This design was run with modified .lib files in place of the original ASAP7 PDK's. Gate delays, capacitances and power were changed (see the excerpt below), so these are not the results of the original ASAP7. The PDK's .lef, .gds and wire RC files are unchanged.

===== src/rtl/lenet_pkg.sv =====
// Shared LeNet constants: pixel width, window packing slots and
// feature-map sizes, so max_pool and the window generator agree.
package lenet_pkg;

    localparam int DATA_SIZE = 16;

    // Feature-map sizes feeding the two pooling layers
    localparam int C1_W = 28;
    localparam int C1_H = 28;
    localparam int C3_W = 10;
    localparam int C3_H = 10;

    // Slot index of each window pixel; slice is [slot*D +: D]
    localparam int WIN_TL = 3;
    localparam int WIN_TR = 2;
    localparam int WIN_BL = 1;
    localparam int WIN_BR = 0;

    // Position of a pixel inside its 2x2 window: {row[0], col[0]}
    typedef enum logic [1:0] {
        PH_TL = 2'b00,
        PH_TR = 2'b01,
        PH_BL = 2'b10,
        PH_BR = 2'b11
    } phase_t;

endpackage


===== src/rtl/pool_window_gen_if.sv =====
// Pixel-in / window-out valid-ready bundle of pool_window_gen.
// slave is the generator side, master the producer/consumer side.
interface pool_window_gen_if #(
    parameter int DATA_SIZE = lenet_pkg::DATA_SIZE
);
    logic                   in_valid;
    logic                   in_ready;
    logic [DATA_SIZE-1:0]   in_data;
    logic                   win_valid;
    logic                   win_ready;
    logic [4*DATA_SIZE-1:0] win_data;
    logic                   win_last;

    modport slave (
        input  in_valid, in_data, win_ready,
        output in_ready, win_valid, win_data, win_last
    );

    modport master (
        output in_valid, in_data, win_ready,
        input  in_ready, win_valid, win_data, win_last
    );
endinterface


===== src/rtl/pool_line_buf.sv =====
// Half-row buffer of top-row pixel pairs: synchronous write,
// combinational read, sized for distributed RAM.
module pool_line_buf #(
    parameter int DEPTH = 14,
    parameter int WIDTH = 32,
    parameter int AW    = 4
) (
    input  logic             clk,
    input  logic             i_we,
    input  logic [AW-1:0]    i_waddr,
    input  logic [WIDTH-1:0] i_wdata,
    input  logic [AW-1:0]    i_raddr,
    output logic [WIDTH-1:0] o_rdata
);
    logic [WIDTH-1:0] r_mem [DEPTH];

    // Store a {left,right} top-row pair; contents need no reset
    always_ff @(posedge clk) begin
        if (i_we) begin
            r_mem[i_waddr] <= i_wdata;
        end
    end

    assign o_rdata = r_mem[i_raddr];
endmodule


===== src/rtl/pool_window_gen.sv =====
// Streaming 2x2 stride-2 window generator ahead of max_pool.
// Buffers one even row, emits packed {TL,TR,BL,BR} windows.
module pool_window_gen #(
    parameter int DATA_SIZE = lenet_pkg::DATA_SIZE,
    parameter int IMG_W     = lenet_pkg::C1_W,
    parameter int IMG_H     = lenet_pkg::C1_H
) (
    input logic             clk,
    input logic             rst_n,
    pool_window_gen_if.slave io_bus
);
    import lenet_pkg::*;

    localparam int D     = DATA_SIZE;
    localparam int CW    = (IMG_W > 2) ? $clog2(IMG_W) : 1;
    localparam int RW    = (IMG_H > 2) ? $clog2(IMG_H) : 1;
    localparam int DEPTH = IMG_W / 2;
    localparam int AW    = (DEPTH > 1) ? $clog2(DEPTH) : 1;

    if ((IMG_W % 2) != 0 || IMG_W < 2 ||
        (IMG_H % 2) != 0 || IMG_H < 2) begin : g_bad_dims
        $error("pool_window_gen: IMG_W/IMG_H must be even and >= 2");
    end

    logic [CW-1:0]      r_col;
    logic [RW-1:0]      r_row;
    logic [D-1:0]       r_left;
    logic               r_win_valid;
    logic               r_win_last;
    logic [4*D-1:0]     r_win_data;

    logic               w_in_xfer;
    logic               w_out_xfer;
    logic               w_col_end;
    logic               w_row_end;
    phase_t             w_phase;
    logic [AW-1:0]      w_addr;
    logic               w_we;
    logic [2*D-1:0]     w_rd;
    logic [4*D-1:0]     w_pack;

    assign w_in_xfer  = io_bus.in_valid & io_bus.in_ready;
    assign w_out_xfer = r_win_valid & io_bus.win_ready;
    assign w_col_end  = (r_col == CW'(IMG_W - 1));
    assign w_row_end  = (r_row == RW'(IMG_H - 1));
    assign w_phase    = phase_t'({r_row[0], r_col[0]});
    assign w_addr     = AW'(r_col >> 1);
    assign w_we       = w_in_xfer && (w_phase == PH_TR);

    // One-deep output stage: accept whenever the slot frees this cycle
    assign io_bus.in_ready  = !r_win_valid | io_bus.win_ready;
    assign io_bus.win_valid = r_win_valid;
    assign io_bus.win_data  = r_win_data;
    assign io_bus.win_last  = r_win_last;

    pool_line_buf #(
        .DEPTH (DEPTH),
        .WIDTH (2 * D),
        .AW    (AW)
    ) u_line_buf (
        .clk     (clk),
        .i_we    (w_we),
        .i_waddr (w_addr),
        .i_wdata ({r_left, io_bus.in_data}),
        .i_raddr (w_addr),
        .o_rdata (w_rd)
    );

    // Assemble the window in the slot order max_pool expects
    always_comb begin
        w_pack = '0;
        w_pack[WIN_TL*D +: D] = w_rd[D +: D];
        w_pack[WIN_TR*D +: D] = w_rd[0 +: D];
        w_pack[WIN_BL*D +: D] = r_left;
        w_pack[WIN_BR*D +: D] = io_bus.in_data;
    end

    // Raster position, advanced only by accepted pixels
    always_ff @(posedge clk or negedge rst_n) begin
        if (!rst_n) begin
            r_col <= '0;
            r_row <= '0;
        end else if (w_in_xfer) begin
            if (w_col_end) begin
                r_col <= '0;
                r_row <= w_row_end ? '0 : r_row + 1'b1;
            end else begin
                r_col <= r_col + 1'b1;
            end
        end
    end

    // Hold the left pixel of each horizontal pair
    always_ff @(posedge clk or negedge rst_n) begin
        if (!rst_n) begin
            r_left <= '0;
        end else if (w_in_xfer && !r_col[0]) begin
            r_left <= io_bus.in_data;
        end
    end

    // Output register: load on bottom-right pixel, clear on drain
    always_ff @(posedge clk or negedge rst_n) begin
        if (!rst_n) begin
            r_win_valid <= 1'b0;
            r_win_last  <= 1'b0;
            r_win_data  <= '0;
        end else if (w_in_xfer && (w_phase == PH_BR)) begin
            r_win_valid <= 1'b1;
            r_win_last  <= w_row_end && w_col_end;
            r_win_data  <= w_pack;
        end else if (w_out_xfer) begin
            r_win_valid <= 1'b0;
        end
    end
endmodule

===== src/flat_wrapper.sv =====
// flat-port wrapper written by rule: the top's interface ports become plain ports
module pool_window_gen_flat import lenet_pkg::*;
#(
    parameter int DATA_SIZE = lenet_pkg::DATA_SIZE,
    parameter int IMG_W     = lenet_pkg::C1_W,
    parameter int IMG_H     = lenet_pkg::C1_H
)
  (clk, rst_n, io_bus_in_valid, io_bus_in_data, io_bus_win_ready, io_bus_in_ready, io_bus_win_valid, io_bus_win_data, io_bus_win_last);
  pool_window_gen_if #(.DATA_SIZE(DATA_SIZE)) io_bus_i ();
  input logic clk;
  input logic rst_n;
  input wire logic [$bits(io_bus_i.in_valid)-1:0] io_bus_in_valid;
  input wire logic [$bits(io_bus_i.in_data)-1:0] io_bus_in_data;
  input wire logic [$bits(io_bus_i.win_ready)-1:0] io_bus_win_ready;
  output wire logic [$bits(io_bus_i.in_ready)-1:0] io_bus_in_ready;
  output wire logic [$bits(io_bus_i.win_valid)-1:0] io_bus_win_valid;
  output wire logic [$bits(io_bus_i.win_data)-1:0] io_bus_win_data;
  output wire logic [$bits(io_bus_i.win_last)-1:0] io_bus_win_last;
  assign io_bus_i.in_valid = io_bus_in_valid;
  assign io_bus_i.in_data = io_bus_in_data;
  assign io_bus_i.win_ready = io_bus_win_ready;
  assign io_bus_in_ready = io_bus_i.in_ready;
  assign io_bus_win_valid = io_bus_i.win_valid;
  assign io_bus_win_data = io_bus_i.win_data;
  assign io_bus_win_last = io_bus_i.win_last;
  pool_window_gen #(.DATA_SIZE(DATA_SIZE), .IMG_W(IMG_W), .IMG_H(IMG_H)) u_core (.clk(clk), .rst_n(rst_n), .io_bus(io_bus_i));
endmodule

===== config.mk =====
export PLATFORM = asap7
export DESIGN_NAME = pool_window_gen_flat
export DESIGN_NICKNAME = d
export VERILOG_FILES = /design/src/rtl/lenet_pkg.sv /design/src/rtl/pool_window_gen_if.sv /design/src/rtl/pool_line_buf.sv /design/src/rtl/pool_window_gen.sv /design/src/flat_wrapper.sv
export SDC_FILE = /design/constraint.sdc
export NUM_CORES = 1
export LEC_CHECK = 0
export BUFFER_PORTS_ARGS = -buffer_cell BUFx2_ASAP7_75t_R
export CAP_MARGIN = 20
export CORE_ASPECT_RATIO = 0.75
export CORE_MARGIN = 1.5
export CORE_UTILIZATION = 40
export CORNER = WC
export CTS_CLUSTER_DIAMETER = 30
export CTS_CLUSTER_SIZE = 20
export DETAILED_ROUTE_END_ITERATION = 16
export GPL_TIMING_DRIVEN = 0
export HOLD_SLACK_MARGIN = 2.0
export PLACE_DENSITY = 0.63
export SYNTH_ARGS = -nofsm -noshare
export SYNTH_HDL_FRONTEND = slang
export SYNTH_SLANG_ARGS = --single-unit
export WC_NLDM_LIB_FILES = /design/modified/asap7sc7p5t_AO_RVT_SS_nldm_211120.lib /design/modified/asap7sc7p5t_INVBUF_RVT_SS_nldm_220122.lib /design/modified/asap7sc7p5t_OA_RVT_SS_nldm_211120.lib /design/modified/asap7sc7p5t_SIMPLE_RVT_SS_nldm_211120.lib /design/modified/asap7sc7p5t_SEQ_RVT_SS_nldm_220123.lib

===== constraint.sdc =====
# times in ps, capacitances in fF
create_clock -name clk -period 820 [get_ports clk]
set_clock_uncertainty 20 [all_clocks]
set_input_delay 205 -clock clk [delete_from_list [all_inputs] [get_ports clk]]
set_output_delay 205 -clock clk [all_outputs]
set_load 2 [all_outputs]

===== asap7_excerpts/config.mk =====
# Some lines of asap7/config.mk
# A value set with ?= is a default, which the design's own settings replace.
export DONT_USE_CELLS          = *x1p*_ASAP7* *xp*_ASAP7*
export DONT_USE_CELLS          += SDF* ICG*
export PLACE_DENSITY ?= 0.60
export MIN_ROUTING_LAYER       ?= M2
export MIN_CLK_ROUTING_LAYER   ?= M4
export MAX_ROUTING_LAYER       ?= M7

===== asap7_excerpts/tech.lef =====
# Some lines of asap7/lef/asap7_tech_1x_201209.lef
LAYER M1
  TYPE ROUTING ;
  DIRECTION VERTICAL ;
  PITCH 0.036 ;
  WIDTH 0.018 ;
END M1
LAYER M2
  TYPE ROUTING ;
  DIRECTION HORIZONTAL ;
  WIDTH 0.018 ;
  PITCH 0.045 0.036 ;
END M2
LAYER M3
  TYPE ROUTING ;
  DIRECTION VERTICAL ;
  PITCH 0.036 ;
  WIDTH 0.018 ;
END M3
LAYER M4
  TYPE ROUTING ;
  DIRECTION HORIZONTAL ;
  PITCH 0.048 ;
  WIDTH 0.024 ;
END M4
LAYER M5
  TYPE ROUTING ;
  DIRECTION VERTICAL ;
  PITCH 0.048 ;
  WIDTH 0.024 ;
END M5
LAYER M6
  TYPE ROUTING ;
  DIRECTION HORIZONTAL ;
  PITCH 0.064 ;
  WIDTH 0.032 ;
END M6
LAYER M7
  TYPE ROUTING ;
  DIRECTION VERTICAL ;
  PITCH 0.064 ;
  WIDTH 0.032 ;
  TYPE ROUTING ;
  DIRECTION VERTICAL ;
END M7
# Some lines of asap7/lef/asap7sc7p5t_28_R_1x_220121a.lef
SITE asap7sc7p5t
  CLASS CORE ;
  SIZE 0.054 BY 0.270 ;
END asap7sc7p5t

===== asap7_excerpts/setRC.tcl =====
# Some lines of asap7/setRC.tcl
# kohm/um and fF/um, for estimates until the routed wires are extracted.
set_layer_rc -layer M2 -resistance 4.62311E-02 -capacitance 1.84542E-01
set_layer_rc -layer M3 -resistance 3.63251E-02 -capacitance 1.53955E-01
set_layer_rc -layer M4 -resistance 2.03083E-02 -capacitance 1.89434E-01
set_layer_rc -layer M5 -resistance 1.93005E-02 -capacitance 1.71593E-01
set_layer_rc -layer M6 -resistance 1.18619E-02 -capacitance 1.76146E-01
set_layer_rc -layer M7 -resistance 1.25311E-02 -capacitance 1.47030E-01
set_wire_rc -signal -resistance 3.23151E-02 -capacitance 1.73323E-01
set_wire_rc -clock -resistance 5.13971E-02 -capacitance 1.44549E-01

===== asap7_excerpts/modified/cells.lib =====
/* Modified .lib (not the original ASAP7 values) */
/* Excerpt of the modified library that the flow read. Cells: for some kinds of gate, the type with
   the most instances after synthesis of the first run. Some cells of the worst setup path after
   synthesis of the first run are included. Delay tables are given for some arcs of that path, cut
   to the rows and columns near its slews and loads. Where several tables fit an arc's edges, the
   slowest sets its delay; tables that set no delay on this path are left out. Further tables are
   examples, with their first few index points only. Units and nominal conditions, the same in each
   file, are given once. Other cells, attributes and tables are omitted. */
/* /design/modified/asap7sc7p5t_AO_RVT_SS_nldm_211120.lib (modified) */
library (asap7sc7p5t_AO_RVT_SS_nldm_211120) {
  delay_model : table_lookup;
  capacitive_load_unit (1,ff);
  leakage_power_unit : "1pW";
  time_unit : "1ps";
  voltage_unit : "1V";
  nom_voltage : 0.63;
  lu_table_template (delay_template_7x7_x1) {
    variable_1 : input_net_transition;
    variable_2 : total_output_net_capacitance;
  }
  power_lut_template (power_template_7x7_x1) {
    variable_1 : input_transition_time;
    variable_2 : total_output_net_capacitance;
  }
  cell (AO21x1_ASAP7_75t_R) {
    area : 0.08748;
    leakage_power () {
      value : 670.139;
    }
    pin (Y) {
      direction : output;
      function : "(A1 * A2) + (B)";
      timing () {
        related_pin : "A1";
        timing_sense : positive_unate;
        timing_type : combinational;
        cell_rise (delay_template_7x7_x1) {
          index_1 ("5, 10");
          index_2 ("0.72, 1.44");
          values ( \
            "38.2674, 46.4105", \
            "40.2257, 48.3736" \
          );
        }
      }
      internal_power () {
        related_pin : "B";
        when : "(!A1 * !A2)";
        rise_power (power_template_7x7_x1) {
          index_1 ("5, 10");
          index_2 ("0.72, 1.44, 2.88");
          values ( \
            "0.0743107, 0.0767484, 0.0786114", \
            "0.0721581, 0.0746902, 0.0767292" \
          );
        }
      }
    }
    pin (A1) {
      direction : input;
      capacitance : 0.524796;
    }
    pin (A2) {
      direction : input;
      capacitance : 0.538817;
    }
    pin (B) {
      direction : input;
      capacitance : 0.539724;
    }
  }
}
/* /design/modified/asap7sc7p5t_INVBUF_RVT_SS_nldm_220122.lib (modified) */
library (asap7sc7p5t_INVBUF_RVT_SS_nldm_211120) {
  lu_table_template (delay_template_7x7_x1) {
    variable_1 : input_net_transition;
    variable_2 : total_output_net_capacitance;
  }
  cell (BUFx2_ASAP7_75t_R) {
    area : 0.0729;
    leakage_power () {
      value : 1659.59;
    }
    pin (Y) {
      direction : output;
      function : "A";
      timing () {
        related_pin : "A";
        timing_sense : positive_unate;
        timing_type : combinational;
        cell_fall (delay_template_7x7_x1) {
          index_1 ("20, 40, 80");
          index_2 ("2.88, 5.76");
          values ( \
            "65.8123, 79.6376", \
            "78.1296, 91.9", \
            "98.0893, 112.39" \
          );
        }
      }
    }
    pin (A) {
      direction : input;
      capacitance : 0.48624;
    }
  }
  cell (BUFx3_ASAP7_75t_R) {
    area : 0.08748;
    pin (Y) {
      direction : output;
      function : "A";
      timing () {
        related_pin : "A";
        timing_sense : positive_unate;
        timing_type : combinational;
        cell_fall (delay_template_7x7_x1) {
          index_1 ("10, 20, 40, 80");
          index_2 ("1.44, 2.88, 5.76, 11.52, 23.04");
          values ( \
            "46.256, 52.1824, 62.0529, 79.5396, 112.685", \
            "52.6512, 58.5835, 68.4782, 85.9794, 119.15", \
            "64.8186, 70.7058, 80.6377, 98.1318, 131.066", \
            "83.3593, 89.811, 100.178, 118.063, 151.19" \
          );
        }
      }
    }
    pin (A) {
      direction : input;
      capacitance : 0.564199;
    }
  }
  cell (INVx1_ASAP7_75t_R) {
    area : 0.04374;
    leakage_power () {
      value : 367.722;
    }
    pin (Y) {
      direction : output;
      function : "!A";
      timing () {
        related_pin : "A";
        timing_sense : negative_unate;
        timing_type : combinational;
        cell_rise (delay_template_7x7_x1) {
          index_1 ("5, 10");
          index_2 ("0.72, 1.44");
          values ( \
            "9.93603, 14.6233", \
            "11.7055, 16.4251" \
          );
        }
      }
    }
    pin (A) {
      direction : input;
      capacitance : 0.410924;
    }
  }
}
/* /design/modified/asap7sc7p5t_OA_RVT_SS_nldm_211120.lib (modified) */
library (asap7sc7p5t_OA_RVT_SS_nldm_211120) {
  lu_table_template (delay_template_7x7_x1) {
    variable_1 : input_net_transition;
    variable_2 : total_output_net_capacitance;
  }
  cell (OA21x2_ASAP7_75t_R) {
    area : 0.10206;
    leakage_power () {
      value : 1322.71;
    }
    pin (Y) {
      direction : output;
      function : "(A1 * B) + (A2 * B)";
      timing () {
        related_pin : "A2";
        timing_sense : positive_unate;
        timing_type : combinational;
        cell_fall (delay_template_7x7_x1) {
          index_1 ("5, 10");
          index_2 ("2.88, 5.76, 11.52");
          values ( \
            "63.713, 76.9754, 100.137", \
            "65.4927, 78.7869, 101.941" \
          );
        }
      }
      timing () {
        related_pin : "B";
        timing_sense : positive_unate;
        timing_type : combinational;
        when : "(A1 * !A2)";
        cell_rise (delay_template_7x7_x1) {
          index_1 ("20, 40, 80");
          index_2 ("1.44, 2.88");
          values ( \
            "53.9141, 62.7787", \
            "61.4869, 70.3462", \
            "74.1156, 83.2332" \
          );
        }
      }
    }
    pin (A1) {
      direction : input;
      capacitance : 0.518135;
    }
    pin (A2) {
      direction : input;
      capacitance : 0.548353;
    }
    pin (B) {
      direction : input;
      capacitance : 0.536924;
    }
  }
}
/* /design/modified/asap7sc7p5t_SIMPLE_RVT_SS_nldm_211120.lib (modified) */
library (asap7sc7p5t_SIMPLE_RVT_SS_nldm_211120) {
  lu_table_template (delay_template_7x7_x1) {
    variable_1 : input_net_transition;
    variable_2 : total_output_net_capacitance;
  }
  power_lut_template (power_template_7x7_x1) {
    variable_1 : input_transition_time;
    variable_2 : total_output_net_capacitance;
  }
  cell (AND2x2_ASAP7_75t_R) {
    area : 0.08748;
    leakage_power () {
      value : 1084.06;
    }
    pin (Y) {
      direction : output;
      function : "(A * B)";
    }
    pin (A) {
      direction : input;
      capacitance : 0.353522;
    }
    pin (B) {
      direction : input;
      capacitance : 0.387407;
    }
  }
  cell (AND3x1_ASAP7_75t_R) {
    area : 0.08748;
    pin (Y) {
      direction : output;
      function : "(A * B * C)";
      timing () {
        related_pin : "C";
        timing_sense : positive_unate;
        timing_type : combinational;
        cell_fall (delay_template_7x7_x1) {
          index_1 ("40, 80");
          index_2 ("0.72, 1.44");
          values ( \
            "52.1522, 58.4166", \
            "65.8289, 72.5067" \
          );
        }
      }
    }
    pin (A) {
      direction : input;
      capacitance : 0.433448;
    }
    pin (B) {
      direction : input;
      capacitance : 0.403795;
    }
    pin (C) {
      direction : input;
      capacitance : 0.403171;
    }
  }
  cell (NAND2x1_ASAP7_75t_R) {
    area : 0.08748;
    leakage_power () {
      value : 622.139;
    }
    pin (Y) {
      direction : output;
      function : "(!A) + (!B)";
      timing () {
        related_pin : "B";
        timing_sense : negative_unate;
        timing_type : combinational;
        cell_rise (delay_template_7x7_x1) {
          index_1 ("40, 80");
          index_2 ("0.72, 1.44, 2.88");
          values ( \
            "25.8782, 32.9142, 43.9292", \
            "34.4659, 44.0297, 58.9406" \
          );
        }
      }
      internal_power () {
        related_pin : "B";
        rise_power (power_template_7x7_x1) {
          index_1 ("5, 10");
          index_2 ("0.72, 1.44");
          values ( \
            "0.130061, 0.134129", \
            "0.124719, 0.129813" \
          );
        }
      }
    }
    pin (A) {
      direction : input;
      capacitance : 0.924899;
    }
    pin (B) {
      direction : input;
      capacitance : 0.924444;
    }
  }
  cell (NOR2x1_ASAP7_75t_R) {
    area : 0.08748;
    leakage_power () {
      value : 716.841;
    }
    pin (Y) {
      direction : output;
      function : "(!A * !B)";
      timing () {
        related_pin : "A";
        timing_sense : negative_unate;
        timing_type : combinational;
        cell_rise (delay_template_7x7_x1) {
          index_1 ("5, 10");
          index_2 ("0.72, 1.44, 2.88");
          values ( \
            "21.3354, 28.45, 42.5241", \
            "23.8325, 30.9999, 45.1318" \
          );
        }
      }
    }
    pin (A) {
      direction : input;
      capacitance : 0.78037;
    }
    pin (B) {
      direction : input;
      capacitance : 0.793193;
    }
  }
  cell (OR3x1_ASAP7_75t_R) {
    area : 0.08748;
    leakage_power () {
      value : 733.061;
    }
    pin (Y) {
      direction : output;
      function : "(A) + (B) + (C)";
      timing () {
        related_pin : "A";
        timing_sense : positive_unate;
        timing_type : combinational;
        cell_rise (delay_template_7x7_x1) {
          index_1 ("5, 10, 20");
          index_2 ("0.72, 1.44");
          values ( \
            "21.9459, 27.5056", \
            "23.9354, 29.5225", \
            "27.9031, 33.4605" \
          );
        }
      }
    }
    pin (A) {
      direction : input;
      capacitance : 0.439343;
    }
    pin (B) {
      direction : input;
      capacitance : 0.408722;
    }
    pin (C) {
      direction : input;
      capacitance : 0.409139;
    }
  }
  cell (TIEHIx1_ASAP7_75t_R) {
    area : 0.04374;
    leakage_power () {
      value : 0.880246;
    }
    pin (H) {
      direction : output;
      function : "1";
    }
  }
  cell (XNOR2x2_ASAP7_75t_R) {
    area : 0.16038;
    leakage_power () {
      value : 2131.97;
    }
    pin (Y) {
      direction : output;
      function : "(A * B) + (!A * !B)";
      timing () {
        related_pin : "A";
        timing_sense : positive_unate;
        timing_type : combinational;
        when : "B";
        cell_rise (delay_template_7x7_x1) {
          index_1 ("5, 10, 20");
          index_2 ("1.44, 2.88, 5.76");
          values ( \
            "47.0498, 55.7329, 70.7357", \
            "49.0024, 57.6885, 72.6928", \
            "52.8508, 61.521, 76.53" \
          );
        }
      }
    }
    pin (A) {
      direction : input;
      capacitance : 0.920235;
    }
    pin (B) {
      direction : input;
      capacitance : 0.875967;
    }
  }
}
/* /design/modified/asap7sc7p5t_SEQ_RVT_SS_nldm_220123.lib (modified) */
library (asap7sc7p5t_SEQ_RVT_SS_nldm_220123) {
  lu_table_template (delay_template_7x7) {
    variable_1 : input_net_transition;
    variable_2 : total_output_net_capacitance;
  }
  power_lut_template (passive_power_template_7x1) {
    variable_1 : input_transition_time;
  }
  cell (DFFHQNx1_ASAP7_75t_R) {
    area : 0.2916;
    leakage_power () {
      value : 2046.36;
    }
    pin (QN) {
      direction : output;
      function : "IQN";
      timing () {
        related_pin : "CLK";
        timing_sense : non_unate;
        timing_type : rising_edge;
        cell_rise (delay_template_7x7) {
          index_1 ("5, 10");
          index_2 ("0.72, 1.44, 2.88");
          values ( \
            "73.716, 81.8921, 95.2801", \
            "75.6495, 83.8201, 97.2143" \
          );
        }
      }
    }
    pin (CLK) {
      direction : input;
      capacitance : 0.410907;
      internal_power () {
        when : "(!D * !QN)";
        fall_power (passive_power_template_7x1) {
          index_1 ("5, 10, 20");
          values ( \
            "0.428737, 0.426739, 0.422847" \
          );
        }
      }
    }
    pin (D) {
      direction : input;
      capacitance : 0.482748;
    }
    ff (IQN,IQNN) {
      clocked_on : "CLK";
      next_state : "!D";
    }
  }
}

Results with the modified .lib:
# Yosys cells after proc, flatten, opt, wreduce, memory -nomap -nowiden
# Memories as Yosys holds them, arrays and structs flattened. A register that Yosys moved wholly into a read port is not among the register bits.
# Index checks and enable logic that the tools add are counted.
[classes] addsub=2 n_mul=0 div_mod_pow=0 n_lt_le_gt_ge=0 eq_ne=4 shifts=0 muxes=6 n_bitwise=3 n_reduce_logical=9
[op_table] op="5-bit by 1-bit adder with 5-bit output, second input constant" n=2
[op_table] op="5-bit == test, second input constant" n=2
[op_table] op="5-bit two-way mux" n=2
[op_table] op="1-bit logical AND" n=4
[op_table] op="1-bit two-way mux" n=4
[op_table] op="1-bit zero test" n=3
[op_table] op="1-bit bitwise AND" n=2
[op_table] op="2-bit by 1-bit == test with 1-bit output, second input constant" n=1
[op_table] op="2-bit == test, second input constant" n=1
[op_table] op="2-bit AND reduction" n=1
[op_table] op="2-bit nonzero test" n=1
[op_table] op="1-bit bitwise OR" n=1
[totals] ff_bits=92 latchBits=0 ramBits=448 romBits=0 input_bits=20 memories=1
[mem_list] memory="u_core.u_line_buf.r_mem" words=14 width=32 read_ports=1 rd_clocked_by_memory_dff=1 write_ports=1 line="pool_line_buf.sv:15" source="logic [WIDTH-1:0] r_mem [DEPTH];"

# Longest topological paths before layout
# Gate-level depths: netlist of the first run.
[depth] word_depth=6 depth_mapped=8

# Hierarchy
# From an unflattened synthesis of the first run, not the netlist that was laid out.
[hier_totals] hier_cells=2690 hier_area_um2=353.536
[modules_own_cells] mod="pool_line_buf" n_inst=1 cells_per_inst=2291 area_each_um2=294.370 seq_area_each_um2=130.637
[modules_own_cells] mod="pool_window_gen" n_inst=1 cells_per_inst=399 area_each_um2=59.166 seq_area_each_um2=34.875

# Least setup slack after synthesis of the first run
# No wires, ideal clock.
[synth_timing] kind="input to register" from="input port io_bus_win_ready" to="register u_core.r_win_data[18] (netlist: u_core.io_bus.win_data[18])" arrival_time_ps=646.0 slack_ps=114.6 stages=7 n_path_buf=3 cell_sequence="OA21x2 -> AND3x1 -> BUFx3 -> BUFx2 -> BUFx3 -> NAND2x1 -> OA21x2"
[synth_between] elab_chain_cells=3
[synth_lines] item="from (decl)" line="flat_wrapper.sv:14" source="input wire logic [$bits(io_bus_i.win_ready)-1:0] io_bus_win_ready;"
[synth_lines] item="1-bit bitwise OR" line="pool_window_gen.sv:51" source="assign io_bus.in_ready = !r_win_valid | io_bus.win_ready;"
[synth_lines] item="1-bit bitwise AND" line="pool_window_gen.sv:42" source="assign w_in_xfer = io_bus.in_valid & io_bus.in_ready;"
[synth_lines] item="1-bit logical AND" line="pool_window_gen.sv:108" source="end else if (w_in_xfer && (w_phase == PH_BR)) begin"
[synth_lines] item="to (signal assigned)" line="pool_window_gen.sv:111" source="r_win_data <= w_pack;"
[synth_lines] item="to (decl)" line="pool_window_gen.sv:30" source="logic [4*D-1:0] r_win_data;"
# Every way passes these cells.
# A chain may end at the register's enable or synchronous reset.

# Use of the excerpt's cells after synthesis of the first run
[synth_cell_usage] cell="DFFHQNx1" n=448 area_um2=130.637
[synth_cell_usage] cell="AO21x1" n=284 area_um2=24.844
[synth_cell_usage] cell="NAND2x1" n=248 area_um2=21.695
[synth_cell_usage] cell="INVx1" n=222 area_um2=9.710
[synth_cell_usage] cell="AND2x2" n=205 area_um2=17.933
[synth_cell_usage] cell="OA21x2" n=186 area_um2=18.983
[synth_cell_usage] cell="BUFx2" n=159 area_um2=11.591
[synth_cell_usage] cell="AND3x1" n=147 area_um2=12.860
[synth_cell_usage] cell="NOR2x1" n=147 area_um2=12.860
[synth_cell_usage] cell="BUFx3" n=57 area_um2=4.986
[synth_cell_usage] cell="OR3x1" n=45 area_um2=3.937
[synth_cell_usage] cell="XNOR2x2" n=2 area_um2=0.321
[synth_cell_usage] cell="TIEHIx1" n=1 area_um2=0.044
[synth_cell_usage] cell="types not in the excerpt (21)" n=584 area_um2=93.881
[synth_cell_usage] cell="all cells" n=2735 area_um2=364.281

# Slew, load and delay along the worst setup path after synthesis of the first run
# No wires, ideal clock.
[synth_launch] kind="input to register" port_arrival_ps=205.0
[synth_path_arcs] cell="OA21x2" pins="A2 -> Y" edges="fall -> fall" in_slew_ps=0.0 fanout=6 output_load_fF=3.27 arc_delay_ps=63.7 t_out_ps=268.7
[synth_path_arcs] cell="AND3x1" pins="C -> Y" edges="fall -> fall" in_slew_ps=42.4 fanout=1 output_load_fF=0.56 arc_delay_ps=51.6 t_out_ps=320.3
[synth_path_arcs] cell="BUFx3" pins="A -> Y" edges="fall -> fall" in_slew_ps=18.5 fanout=7 output_load_fF=4.08 arc_delay_ps=61.8 t_out_ps=382.1
[synth_path_arcs] cell="BUFx2" pins="A -> Y" edges="fall -> fall" in_slew_ps=36.9 fanout=10 output_load_fF=4.21 arc_delay_ps=82.6 t_out_ps=464.7
[synth_path_arcs] cell="BUFx3" pins="A -> Y" edges="fall -> fall" in_slew_ps=49.7 fanout=10 output_load_fF=9.24 arc_delay_ps=96.0 t_out_ps=560.7
[synth_path_arcs] cell="NAND2x1" pins="B -> Y" edges="fall -> rise" in_slew_ps=66.8 fanout=1 output_load_fF=0.54 arc_delay_ps=29.4 t_out_ps=590.2
[synth_path_arcs] cell="OA21x2" pins="B -> Y" edges="rise -> rise" in_slew_ps=40.6 fanout=1 output_load_fF=0.49 arc_delay_ps=55.8 t_out_ps=646.0
[synth_capture] arrival_time_ps=646.0 required_time_ps=760.6 slack_ps=114.6

Results with the modified .lib:
==> results of run 1 <==
cells in the mapped netlist:
library cell | count | share of area, %
NAND2x1_ASAP7_75t_R | 248 | 6.0
OA21x2_ASAP7_75t_R | 186 | 5.2
AND2x4_ASAP7_75t_R | 9 | 0.36
OR2x2_ASAP7_75t_R | 17 | 0.41
OR3x1_ASAP7_75t_R | 45 | 1.1
BUFx12f_ASAP7_75t_R | 2 | 0.14
AND2x2_ASAP7_75t_R | 205 | 4.9
DFFHQNx1_ASAP7_75t_R | 448 | 36
BUFx4f_ASAP7_75t_R | 8 | 0.26
OAI21x1_ASAP7_75t_R | 15 | 0.48
AOI22x1_ASAP7_75t_R | 20 | 0.80
NOR2x1_ASAP7_75t_R | 147 | 3.5
OR5x1_ASAP7_75t_R | 1 | 0.032
XNOR2x2_ASAP7_75t_R | 2 | 0.088
BUFx2_ASAP7_75t_R | 159 | 3.2
DFFASRHQNx1_ASAP7_75t_R | 92 | 9.6
TIEHIx1_ASAP7_75t_R | 1 | 0.012
OA22x2_ASAP7_75t_R | 7 | 0.28
AND4x1_ASAP7_75t_R | 3 | 0.084
OA211x2_ASAP7_75t_R | 168 | 5.4
OR4x1_ASAP7_75t_R | 13 | 0.36
AO32x1_ASAP7_75t_R | 1 | 0.032
BUFx3_ASAP7_75t_R | 57 | 1.4
INVx1_ASAP7_75t_R | 222 | 2.7
NAND2x2_ASAP7_75t_R | 2 | 0.080
AND3x1_ASAP7_75t_R | 147 | 3.5
NOR2x2_ASAP7_75t_R | 1 | 0.040
AND5x2_ASAP7_75t_R | 2 | 0.16
AO221x1_ASAP7_75t_R | 4 | 0.16
NAND3x1_ASAP7_75t_R | 1 | 0.044
AO21x1_ASAP7_75t_R | 284 | 6.8
AOI21x1_ASAP7_75t_R | 201 | 6.4
BUFx6f_ASAP7_75t_R | 16 | 0.64
INVx2_ASAP7_75t_R | 1 | 0.016
worst max-delay path by stage:
stage / end / slack (ps) / cells after the start
floorplan: u_core.io_bus.win_data[18] / 115 / 7
global route: u_core.u_line_buf.r_mem[4][12] / 4 / 5
detailed placement: u_core.u_line_buf.r_mem[8][13] / -85 / 6
finish: u_core.io_bus.win_data[49] / 8 / 7
CTS: io_bus_in_ready / 0.4 / 3
global placement: u_core.io_bus.win_data[48] / -80 / 7
sequential cells by signal (all words and copies together), names as in the netlist:
signal and flops:
u_core.io_bus.win_last 1, u_core.io_bus.win_data 64, u_core.io_bus.win_valid 1, u_core.r_row 5, u_core.u_line_buf.r_mem 448, u_core.r_left 16
u_core.r_col 5
tightest hold or removal path: stages:
cell and delay (ps):
BUFx2_ASAP7_75t_R 35, BUFx8_ASAP7_75t_R 65, BUFx6f_ASAP7_75t_R 77
area by class of cell:
class                   count  area share [%]
flip-flops and latches    540           42.07
clock buffers              31           2.416
clock inverters            19          0.2113
well taps                 241           1.786
tie cells                  92           1.023
plain buffers             241           5.174
multi-input cells        1729           42.85
repair buffers             95           1.979
inverters                 223           2.483
cells by family (layout without fill, tap and decap cells):
kind of cell / Yosys count / after routing
AO/OA/AOI/OAI: 886 / 886
AND/OR/NAND/NOR: 841 / 841
flip-flops: 540 / 540
buffers and inverters: 465 / 609
XOR/XNOR: 2 / 2
other: 1 / 92
power breakdown:
group,total (W),internal [W],switching (W)
Sequential,0.00125,0.00106,0.000183
Clock,0.000400,0.000203,0.000198
Combinational,0.00132,0.000604,0.000718
through the flow:
stage,utilization (%),instance area [sq um]
floorplan,-,368.3
global placement,42.26,381.6
detailed placement,42.36,382.4
CTS,43.54,393.1
global route,43.58,393.4
finish,43.58,393.4
metal layers:
| layer | GRT usage [%] | up-vias |
|---|---|---|
| M7 | 0 | - |
| M6 | 0.4636 | 0 |
| M5 | 1.039 | 24 |
| M4 | 6.526 | 218 |
| M3 | 20.85 | 2380 |
| M2 | 29.37 | 15080 |
| M1 | - | 9422 |
repair_timing:
item                                    in CTS  in global routing
hold endpoints to repair                    22                  4
pin swaps                                    0                  0
hold buffers                                 3                  4
setup buffers                                0                  0
endpoints found under the setup margin       1                 11
==> summary.md, run 1 <==
| Metric | Value |
|---|---|
| Setup total negative slack | `0 ps` |
| Most common library cell in the layout ignoring fill and taps | `DFFHQNx1_ASAP7_75t_R` |
| Iteration-0 DRC count of the detailed router | `between 700 and 800` |
| Sort of element at the start of the critical path | `register` |
| Worst flop-to-flop path startpoint | `u_core.r_col[2]` |
| CTS tree | `done` |
| Number of cells in the design after placement | `3,155` |
| Global-route wire length before repair | `15,570 microns` |
| Final setup vio count | `0` |
| Via count of the first global-routing pass | `23,110` |
| Detailed-router iteration count before antenna repair | `6` |
| Register-to-Register Path Depth | `7` |
| Part of the cycle the worst path needs | `99.06%` |
| Clock Pin Slew Worst Setup and Hold Paths | `roughly 45 ps` |
| Pin count of the biggest net entering global routing | `38` |
| Deepest clock path buffer count | `3` |
| Distinct cell type count of the synthesized netlist | `34` |
| Wire length per cell after detailed routing | `3.508 microns` |
| Adder-cell area share of the yosys netlist | `0%` |
| Setup repair after global routing missed its margin | `false` |
| WP buf/inv | `3` |
| Proportion of layout cells with a drive suffix above 1 | `32.56%` |
| Fin. max-slew vios | `0` |
| Sequential element share of the synthesized area | `between 40% and 50%` |
| Combinational family with the most area after synthesis | `compound AO/OA/AOI/OAI gates` |
| Floorplan row count | `96` |
| Hold Slack | `about 15 ps` |
| Shortest clock period the worst path allows after layout | `slightly above 800 ps` |
| Number of nets in the layout | `slightly below 3,000` |
| M4 wire len | `roughly 1900 microns` |
| Element type at the critical path end | `register` |
| Last weighted congestion value of the routability-driven placer | `0.6400` |
| Largest driver fanout on the critical path | `10` |
| Multi-input gate area | `168.6 sq um` |
| Die H | `29.14 microns` |
| Overall Global Routing Usage | `11.77%` |
| Mapped Area | `364.3 sq um` |
| Clock insertion delay at the later pin of the skew report | `292 ps` |
| Via density per instance | `8.448` |
| Data arrival time of the critical path | `a little over 1000 ps` |
| Total routed wirelength | `11,260 microns` |
| Floorplan die area | `1103 sq um` |
| Standard cell core area | `902.8 sq um` |
| Most frequent cells in the layout | `DFFHQNx1_ASAP7_75t_R, AO21x1_ASAP7_75t_R, NAND2x1_ASAP7_75t_R` |
| Setup WS post-layout | `7.712 ps` |
| Slew at the pin closest to its max-slew limit | `248.7 ps` |
| Critical path cell sequence | `BUFx3 -> INVx2 -> BUFx2 -> OAI21x1 -> AO21x1 -> AO221x1 -> OA22x2` |
| IR Drop Worst-Case VDD | `0.002275 V` |
| Setup slack on the worst flop-to-flop path | `between 7 and 8 ps` |
| Endpoints failing hold | `0` |
| Port Buffer Count | `86` |
| Maximum operating frequency | `1231 MHz` |
| Delay of the slowest critical-path stage | `roughly 140 ps` |
| Buffer cell driving the clock tree root | `BUFx8_ASAP7_75t_R` |
| Result of the run | `finished clean` |
| Max-cap violation count | `0` |
| Remaining Overflow, GRT | `0` |
| Detailed placement HPWL | `8510 microns` |
| CP Data Required Time | `1041 ps` |
| Number of diodes added for antenna fixing | `0` |
| DRC Markers | `0` |
| Filler-free cell count of the finished design | `3,211` |
| Overall die width | `37.85 microns` |
| Number of inserted filler cells in the final layout | `4,391` |
| Static power due to leakage | `2841 nW` |
| Effective utilization at floorplan | `approximately two fifths` |
| Worst slack at placement | `-85.38 ps` |
| CTS buffer count | `30` |
| Register bit count reported by yosys | `540` |
| Detail Route M3 WL | `4738 microns` |
| Sink Count | `540` |
| CTS H-tree lvls | `1` |
| Share of the synthesized netlist area taken by xor and xnor gates | `0.08805%` |
| Power density over the cells | `approximately 7600 nW/um^2` |
| Top Layer Used | `M6` |
| Final Power | `0.002971 W` |
| Total via count after detailed routing | `27,130` |
| Critical setup path kind | `reg -> reg` |
| Post-Synthesis Mean Instance Area | `0.1332 sq um` |
| Worst setup path startpoint | `u_core.r_col[2]` |
| Area taken by flip-flops and latches | `165.5 sq um` |
| Top delay family on crit path | `compound AO/OA/AOI/OAI gates` |
| Share of synthesized cell area in and, or, nand and nor gates | `slightly above 20%` |
| Area fraction in compound gates after synthesis | `25.60%` |
| Post-route ant nets | `0` |
| Synth Warn # | `2` |
| Max stage delay cell, worst path | `BUFx2_ASAP7_75t_R` |
| Max-slew headroom at the worst pin | `22.28%` |
| Post-Synthesis Cells | `2,735` |
| Top-level I/O count | `87` |
| Growth of design area from synthesis to finish | `7.993%` |
| Path type of the worst min-delay path | `in -> async` |
| M2 wire length | `4384 microns` |
| FF-to-FF End | `u_core.io_bus.win_data[49]` |
Power figures use the tool's default switching activity.
==> run 2: changes to the inputs <==
REMOVE_ABC_BUFFERS = 1   (was not set)
SYNTH_HIERARCHICAL = 1   (was not set)
SYNTH_MINIMUM_KEEP_SIZE = 0   (was not set)
Results with the modified .lib:
==> summary.md, run 2 <==
| Metric | Value |
|---|---|
| Last weighted congestion value of the routability-driven placer | `0.5275` |
| Worst flop-to-flop path startpoint | `u_core/r_col[2]` |
| Remaining Overflow, GRT | `0` |
| Synth cell count leaders | `AO21x1_ASAP7_75t_R, NOR2x1_ASAP7_75t_R, DFFHQNx1_ASAP7_75t_R` |
| Number of diodes added for antenna fixing | `0` |
| Final Power | `0.002924 W` |
| Path type of the worst min-delay path | `in -> async` |
| Most frequently used cell type in the post-synthesis netlist | `AO21x1_ASAP7_75t_R` |
| Largest register FFs | `448` |
| Shortest clock period the worst path allows after layout | `841.1 ps` |
| Cells taking the most area after synthesis | `DFFHQNx1_ASAP7_75t_R, AO21x1_ASAP7_75t_R, NOR2x1_ASAP7_75t_R` |
| Slew at the pin closest to its max-slew limit | `185.7 ps` |
| Power density over the cells | `7242 nW/um^2` |
| Number of nets in the layout | `2,970` |
| Detailed-router iteration count before antenna repair | `6` |
| Proportion of layout cells with a drive suffix above 1 | `25.06%` |
| Most used DFF post-synth | `DFFHQNx1_ASAP7_75t_R` |
| Port Buffer Count | `86` |
| Max-slew headroom at the worst pin | `41.98%` |
| Critical setup path kind | `reg -> reg` |
| Most frequent cells in the layout | `AO21x1_ASAP7_75t_R, NOR2x1_ASAP7_75t_R, DFFHQNx1_ASAP7_75t_R` |
| Total via count after detailed routing | `around 24,000` |
| DRC Markers | `0` |
| Setup WS post-layout | `-21.08 ps` |
| Setup total negative slack | `-138.0 ps` |
| M4 wire len | `648 microns` |
| IR Drop Worst-Case VDD | `0.002506 V` |
| Deepest clock path buffer count | `3` |
| Maximum operating frequency | `1189 MHz` |
| Overall Global Routing Usage | `8.819%` |
| Fin. max-slew vios | `0` |
| Part of the cycle the worst path needs | `102.6%` |
| CTS H-tree lvls | `1` |
| Mapped Area | `353.5 sq um` |
| Die H | `28.75 microns` |
| Share of the synthesized area in the top cell type | `between 30 and 40%` |
| Top-level I/O count | `between 80 and 90` |
| Sort of element at the start of the critical path | `register` |
| FF-to-FF End | `u_core/io_bus.win_data[59]` |
| CTS buffer count | `30` |
| Post-route ant nets | `0` |
| Clock insertion delay at the later pin of the skew report | `281 ps` |
| Register bit count reported by yosys | `540` |
| Setup slack on the worst flop-to-flop path | `-21 ps` |
| Detailed placement HPWL | `5588 microns` |
| Pin count of the biggest net entering global routing | `60` |
| Post-Synthesis Mean Instance Area | `about 0.13 sq um` |
| Largest driver fanout on the critical path | `8` |
| Worst setup path startpoint | `u_core/r_col[2]` |
| Floorplan row count | `94` |
| Post-Synthesis Cells | `2,690` |
| Violations in the final reports | `setup timing` |
| Clock Pin Slew Worst Setup and Hold Paths | `44 ps` |
| Synth Warn # | `34` |
| Top Layer Used | `M6` |
| Growth of design area from synthesis to finish | `14.21%` |
| Standard cell core area | `roughly 870 sq um` |
| Global-route wire length before repair | `12,300 microns` |
| Endpoints failing hold | `0` |
| Data arrival time of the critical path | `between 1000 and 1500 ps` |
| Sequential element share of the synthesized area | `between 40 and 50%` |
| Static power due to leakage | `3394 nW` |
| Wire length per cell after detailed routing | `2.593 microns` |
| CP Data Required Time | `1055 ps` |
| Final setup vio count | `13` |
| Total routed wirelength | `8311 microns` |
| Fin util | `46.39%` |
| Result of the run | `finished, violations left` |
| M2 wire length | `3349 microns` |
| Buffer cell driving the clock tree root | `BUFx8_ASAP7_75t_R` |
| Via count of the first global-routing pass | `22,050` |
| Most common library cell in the layout ignoring fill and taps | `AO21x1_ASAP7_75t_R` |
| Register name with the most flops | `u_core/u_line_buf/r_mem` |
| Setup repair after global routing missed its margin | `true` |
| Cell type with the largest total area after synthesis | `DFFHQNx1_ASAP7_75t_R` |
| Floorplan die area | `1073 sq um` |
| Register-to-Register Path Depth | `12` |
| Share of synthesized flip-flops with an asynchronous set or reset | `17.04%` |
| Distinct cell type count of the synthesized netlist | `36` |
| Detail Route M3 WL | `4169 microns` |
| CTS tree | `done` |
| Max-cap violation count | `0` |
| Sink Count | `540` |
| Overall die width | `about 37 microns` |
| Iteration-0 DRC count of the detailed router | `around 580` |
| Element type at the critical path end | `register` |
| Effective utilization at floorplan | `40.62%` |
| Via density per instance | `between 7 and 8` |
[run 2: how the worst max path moves through the flow]
stage | end | slack, ps
6_report | u_core/io_bus.win_data[59] | -21
5_1_grt | u_core/io_bus.win_data[55] | -30
4_1_cts | u_core/io_bus.win_data[55] | -9
3_5_place_dp | u_core/u_line_buf/r_mem[13][9] | -382
3_3_place_gp | u_core/io_bus.win_data[54] | -2769
2_1_floorplan | u_core/io_bus.win_data[43] | -1743
[run 2: layer usage]
metal,global-route usage (%),vias up
M7,0,-
M6,0,0
M5,0.9645,2
M4,1.396,144
M3,19.07,1243
M2,21.13,13420
M1,-,9251
[run 2: stage by stage]
stage / cell area [sq um] / setup WS, ps / cells / hold WS [ps]
2_1_floorplan: 338.2 / -1743 / 2545 / 72.12
3_3_place_gp: 351.3 / -2769 / 2867 / 76.39
3_5_place_dp: 379.2 / -382.2 / 3083 / 77.17
4_1_cts: 398.5 / -8.834 / 3182 / 18.54
5_1_grt: 403.8 / -29.83 / 3205 / 10.29
6_report: 403.8 / -21.08 / 3205 / 23.66
[run 2: cells by family after synthesis]
kind of cell    synth area share (%)
simple gates                   20.71
xor+xnor                      0.1815
buf+inv                        7.469
compound gates                 24.81
other cells                  0.01237
flops                          46.82
[run 2: layout make-up]
type                            count  area [sq um]
Fill cell                        4024         466.5
Sequential cell                   540         165.5
Multi-Input combinational cell   1754         163.2
Timing Repair Buffer              371         46.16
Clock buffer                       31         9.506
Inverter                          160         7.567
Tap cell                          236         6.882
Tie cell                           92         4.024
Clock inverter                     20        0.8748
Timing Repair inverter              1       0.05832
[run 2: power breakdown]
part	switching [W]	internal, W	total [W]
combinational	0.000640	0.000716	0.00136
sequential	0.000154	0.00102	0.00117
clock	0.000191	0.000202	0.000394
[run 2: worst max-delay path: stages (launching register included)]
cell and delay [ps]:
DFFASRHQNx1_ASAP7_75t_R 126, INVx5_ASAP7_75t_R 23, BUFx16f_ASAP7_75t_R 58, BUFx12f_ASAP7_75t_R 51, BUFx16f_ASAP7_75t_R 58, BUFx16f_ASAP7_75t_R 64
NAND2x1_ASAP7_75t_R 17, OA211x2_ASAP7_75t_R 81, AO21x1_ASAP7_75t_R 57, AO32x1_ASAP7_75t_R 83, AO21x2_ASAP7_75t_R 68, AND2x2_ASAP7_75t_R 50
AO21x1_ASAP7_75t_R 52
[run 2: timing repair]
item                       in CTS  in global routing
hold endpoints to repair       23                  0
setup buffers                  60                 26
setup endpoints to repair     311                131
hold buffers                    4                  0
pin swaps                      15                 15
cloned                         10                  7
